<file path="src/rtl/instr_queue_pkg.sv">
// Shared constants for the fetch-to-decode instruction queue.
// Default geometry and the NOP encoding presented while the queue is empty.
package instr_queue_pkg;

    localparam int DEFAULT_DEPTH   = 4;
    localparam int DEFAULT_ADDR_W  = 32;
    localparam int DEFAULT_INSTR_W = 32;

    // addi x0, x0, 0
    localparam logic [31:0] NOP_INSTR = 32'h0000_0013;

    typedef enum logic [1:0] {
        OP_IDLE = 2'b00,
        OP_DEQ  = 2'b01,
        OP_ENQ  = 2'b10,
        OP_BOTH = 2'b11
    } queue_op_e;

endpackage

</file>
<file path="src/rtl/instr_queue_mem.sv">
// DEPTH-entry register file for the instruction queue.
// One synchronous write port and one asynchronous read port.
module instr_queue_mem #(
    parameter int DEPTH  = 4,
    parameter int WIDTH  = 64,
    parameter int PTR_W  = $clog2(DEPTH)
) (
    input  logic             clk_i,
    input  logic             rst_i,
    input  logic             wr_en,
    input  logic [PTR_W-1:0] wr_addr,
    input  logic [WIDTH-1:0] wr_data,
    input  logic [PTR_W-1:0] rd_addr,
    output logic [WIDTH-1:0] rd_data
);

    logic [WIDTH-1:0] mem [DEPTH];

    // NOTE: the array is reset here so a reset mid-write leaves no partial
    // entry behind; this costs a reset net per flop instead of a RAM macro.
    always_ff @(posedge clk_i or posedge rst_i) begin
        if (rst_i) begin
            for (int i = 0; i < DEPTH; i++) begin
                mem[i] <= '0;
            end
        end else if (wr_en) begin
            mem[wr_addr] <= wr_data;
        end
    end

    assign rd_data = mem[rd_addr];

endmodule

</file>
<file path="src/rtl/instr_queue.sv">
// Circular FIFO of {pc, instr} pairs between fetch and decode.
// Flush has priority; full and empty never bypass.
module instr_queue
    import instr_queue_pkg::*;
#(
    parameter int DEPTH   = DEFAULT_DEPTH,
    parameter int ADDR_W  = DEFAULT_ADDR_W,
    parameter int INSTR_W = DEFAULT_INSTR_W,
    parameter int PTR_W   = $clog2(DEPTH),
    parameter int CNT_W   = $clog2(DEPTH) + 1
) (
    input  logic               clk_i,
    input  logic               rst_i,
    input  logic               enq_valid_i,
    input  logic [ADDR_W-1:0]  enq_pc_i,
    input  logic [INSTR_W-1:0] enq_instr_i,
    output logic               instr_queue_ready_o,
    output logic               deq_valid_o,
    output logic [ADDR_W-1:0]  deq_pc_o,
    output logic [INSTR_W-1:0] deq_instr_o,
    input  logic               deq_ready_i,
    input  logic               flush_i,
    output logic [CNT_W-1:0]   count_o
);

    localparam logic [CNT_W-1:0] FULL_CNT = CNT_W'(DEPTH);
    localparam logic [PTR_W-1:0] PTR_ONE  = PTR_W'(1);
    localparam logic [CNT_W-1:0] CNT_ONE  = CNT_W'(1);

    logic [PTR_W-1:0]          wr_ptr;
    logic [PTR_W-1:0]          rd_ptr;
    logic [CNT_W-1:0]          count;
    logic                      enq_fire;
    logic                      deq_fire;
    logic [ADDR_W+INSTR_W-1:0] head_entry;
    queue_op_e                 op;

    assign instr_queue_ready_o = (count != FULL_CNT);
    assign deq_valid_o         = (count != '0);
    assign count_o             = count;

    assign enq_fire = enq_valid_i & instr_queue_ready_o & ~flush_i;
    assign deq_fire = deq_valid_o & deq_ready_i & ~flush_i;
    assign op       = queue_op_e'({enq_fire, deq_fire});

    instr_queue_mem #(
        .DEPTH (DEPTH),
        .WIDTH (ADDR_W + INSTR_W),
        .PTR_W (PTR_W)
    ) u_mem (
        .clk_i   (clk_i),
        .rst_i   (rst_i),
        .wr_en   (enq_fire),
        .wr_addr (wr_ptr),
        .wr_data ({enq_pc_i, enq_instr_i}),
        .rd_addr (rd_ptr),
        .rd_data (head_entry)
    );

    // NOTE: non-blocking assignments so every register sees pre-edge values.
    always_ff @(posedge clk_i or posedge rst_i) begin
        if (rst_i) begin
            wr_ptr <= '0;
            rd_ptr <= '0;
            count  <= '0;
        end else if (flush_i) begin
            wr_ptr <= '0;
            rd_ptr <= '0;
            count  <= '0;
        end else begin
            if (enq_fire) wr_ptr <= wr_ptr + PTR_ONE;
            if (deq_fire) rd_ptr <= rd_ptr + PTR_ONE;
            case (op)
                OP_ENQ:  count <= count + CNT_ONE;
                OP_DEQ:  count <= count - CNT_ONE;
                default: count <= count;
            endcase
        end
    end

    // NOTE: defaults first so no path through this block infers a latch.
    always_comb begin
        deq_pc_o    = '0;
        deq_instr_o = INSTR_W'(NOP_INSTR);
        if (deq_valid_o) begin
            deq_pc_o    = head_entry[ADDR_W+INSTR_W-1:INSTR_W];
            deq_instr_o = head_entry[INSTR_W-1:0];
        end
    end

endmodule

</file>
<file path="config.mk">
export PLATFORM = ihp-sg13g2
export DESIGN_NAME = instr_queue
export DESIGN_NICKNAME = d
export VERILOG_FILES = /design/src/rtl/instr_queue_pkg.sv /design/src/rtl/instr_queue_mem.sv /design/src/rtl/instr_queue.sv
export SDC_FILE = /design/constraint.sdc
export NUM_CORES = 1
export LEC_CHECK = 0
export BUFFER_PORTS_ARGS = -buffer_cell sg13g2_buf_2
export CAP_MARGIN = 30
export CORE_MARGIN = 18
export CORE_UTILIZATION = 50
export DETAILED_ROUTE_END_ITERATION = 8
export GPL_TIMING_DRIVEN = 0
export PLACE_DENSITY_LB_ADDON = 0.08
export SLEW_MARGIN = 20
export SYNTH_ARGS = -nofsm -noshare
export SYNTH_HDL_FRONTEND = slang
export SYNTH_SLANG_ARGS = --single-unit
</file>
<file path="constraint.sdc">
create_clock -name clk_i -period 5.6 [get_ports clk_i]
set_input_delay 0.84 -clock clk_i [delete_from_list [all_inputs] [get_ports clk_i]]
set_output_delay 0.84 -clock clk_i [all_outputs]
set_load 0.005 [all_outputs]
</file>
==> results.json <==
{
  "status": "complete, no violations",
  "cts_htree_levels": 3,
  "antenna_found_initial": 0,
  "finalWirelength_um": 42100,
  "antenna_cells": 0,
  "grt.busiest_layer": "Metal2",
  "fp.coreArea_mm2": 0.0436,
  "holdCritStartpoint": "u_mem.mem[135]",
  "worstSetupEndpointType": "output pin",
  "period_share_pct": 52.4,
  "critical_path_buf_inv_count": 6,
  "hold_slack_ns": 0.313,
  "die_area_mm2": 0.0607,
  "final_common_cell": "dfrbpq_1",
  "cts_setup_buffers": 0,
  "fp.dieH_um": 246,
  "cts_buffers": 42,
  "period_minus_slack_ns": 2.93,
  "route.detailed.drc": 0,
  "layout_common_cells": "263 x dfrbpq_1, 257 x mux2_1, 150 x buf_2, 102 x buf_1, 64 x mux4_1",
  "power_density_mw_per_mm2": 222,
  "io_pins": 138,
  "syn_avg_cell_area_um2": 29.6,
  "nWellTaps": 0,
  "clock_sinks": 263,
  "fillers": 2028,
  "placed_area_mm2": 0.0241,
  "fmax_mhz": 341,
  "worstSetupPathType": "flop to output pin",
  "yosysUniqueCellTypes": 33,
  "syn_area_mm2": 0.0221,
  "crit_start": "rd_ptr[1]",
  "cts_buffer_depth": 3,
  "drv_fanout": 0,
  "crit_chain": "buf_1 -> buf_8 -> buf_1 -> buf_4 -> buf_1 -> mux4_1 -> and2_1 -> buf_2",
  "metal3_usage_pct": 14.3,
  "metal2_usage_pct": 23.4,
  "ant_nets": 0,
  "overflow": 0,
  "required_ns": 4.76,
  "wl_metal2_um": 23700,
  "grt_max_degree": 9,
  "initial_core_util_pct": 50.8,
  "worst_slew_pin_slew_ns": 0.487,
  "synth.area.top_cells": "dfrbpq_1 58%, mux2_1 21%, mux4_1 11%, and2_1 2.5%, buf_8 2.5%",
  "rsz0062_at_grt": "false",
  "finalSetupViolations": 0,
  "fin_skew_ns": 0.00690,
  "drt_pre_antenna_iters": 4,
  "insertion_delay_ns": 0.31,
  "max-vdd-ir-drop_mv": 4.08,
  "chipWidth_um": 246,
  "cp_top_family": "buffers and inverters",
  "cts_tree": "built",
  "yosysTopAreaCell": "dfrbpq_1",
  "cts_resized": 0,
  "ys_ff_latch": 263,
  "cp-start-kind": "flop",
  "worstPathArrival_ns": 2.09,
  "reg2reg_from": "count_o[1]",
  "vias_per_cell": 6.76,
  "min_path_type": "flop to flop",
  "critical_path.slowest_cell": "buf_1",
  "synth.net_count": 816,
  "wl_per_cell_um": 40.9,
  "cts_root_buf": "buf_8",
  "final_nets": 1093,
  "use_metal4_pct": 0.0858,
  "path_clk_slew_ns": 0.03,
  "grt_pass1_wl_um": 64300,
  "finalHoldViolCount": 0,
  "dr_wl_metal4_um": 318,
  "drv_cap": 0,
  "routabilityCongestion": 0.514,
  "yosysWarningCount": 1,
  "first_global_vias": 8109,
  "drive_above_1_share_pct": 23.6,
  "slew_headroom_pct": 80.6,
  "syn2layout_area_growth_pct": 17.9,
  "rows": 55,
  "critPathMostFrequentCell": "buf_1",
  "drt_iter0_markers": 387,
  "critPathMaxStageDelay_ns": 0.37,
  "routed-via-count": 6958,
  "synth_seq_area_share_pct": 58.2,
  "holdBufCountCts": 0,
  "routed-wl-metal3_um": 18100,
  "p_total_mw": 5.78,
  "grt_usage_pct": 9.19,
  "final_area_mm2": 0.0261,
  "yosysTopAreaCellShare_pct": 58.2,
  "p_leak_nw": 1330,
  "crit_fanout": 8,
  "report.final.slew_viol_count": 0,
  "portBuffers": 134,
  "syn_inst": 747,
  "hpwlAfterDp_um": 32400
}
## kinds of logic after synthesis
family                    share of synthesized area [%]
muxes                                              32.1
DFF                                                58.2
and+or+nand+nor                                    3.80
buffers and inverters                              5.31
AOI/OAI and AO/OA                                 0.393
xor gates and xnor gates                          0.197
## per-stage QoR
stage	std cells	TNS [ns]	utilization (%)	setup slack, ns
2_1_floorplan	747	0	-	0.110
3_3_place_gp	881	-282.56	53.5	-1.14
3_5_place_dp	980	0	55.2	2.97
4_1_cts	1030	0	59.9	2.62
5_1_grt	1030	0	59.9	2.52
6_report	1030	0	59.9	2.67
## power by group
group / internal [mW] / switching [mW] / total [mW]
logic: 0.452 / 0.227 / 0.679
clock network: 1.15 / 0.564 / 1.72
registers: 3.21 / 0.177 / 3.39
total: 4.81 / 0.968 / 5.78
## layer usage
metal / up-vias / part of all wire, %
Metal3: 37 / 43
Metal2: 3341 / 56
Metal1: 3580 / -
Metal4: 0 / 0.75
Metal5: - / 0
## worst reg2reg max path: stages, from the launching register on
cell      delay [ns]
dfrbpq_1        0.21
buf_16          0.09
buf_1           0.13
nor2_2          0.10
a21oi_2         0.11
nand3_1         0.08
buf_8           0.10
buf_1           0.39
buf_16          0.18
buf_1           0.26
mux2_1          0.23
## worst paths after layout
check / endpoint / slack (ns) / depth (start not counted)
worst max-delay path: deq_pc_o[18] / 2.67 / 8
worst min-delay path: u_mem.mem[135] / 0.31 / 1
worst max register to register: u_mem.mem[90] / 3.58 / 10
worst min register to register: u_mem.mem[135] / 0.31 / 1
max in group asynchronous: u_mem.mem[85] / 3.74 / 7
min in group asynchronous: rd_ptr[0] / 1.13 / 4
## cell type report
type	count	area (um^2)	share of cell area, %
plain buffers	56	1130	4.32
clock buffers	49	2030	7.77
clock inverters	1	5.44	0.0209
inverters	6	47.2	0.181
multi-input cells	422	8070	30.9
flip-flops and latches	263	12900	49.4
repair buffers	233	1930	7.41
## synth_stat cells
library cell	n
buf_1	3
a21oi_1	4
nor2_1	5
a221oi_1	1
or3_1	1
a21o_1	1
inv_2	1
nand2b_1	2
inv_8	1
buf_2	16
nor2_2	2
nand2_2	1
inv_1	4
or2_1	3
nor4_1	4
nor2b_1	3
and3_1	1
buf_4	7
dfrbpq_1	263
nand3_1	2
nand4_1	2
buf_8	23
and4_1	1
and2_1	61
xnor2_1	2
mux2_1	257
nor3_2	1
buf_16	7
nand2_1	1
mux4_1	64
a21oi_2	1
o21ai_1	1
xor2_1	1
## flip-flops by register name (all words and copies together) (netlist names)
name,flops
wr_ptr,2
count_o,3
rd_ptr,2
u_mem.mem,256
(Power assumes the default switching activity.)
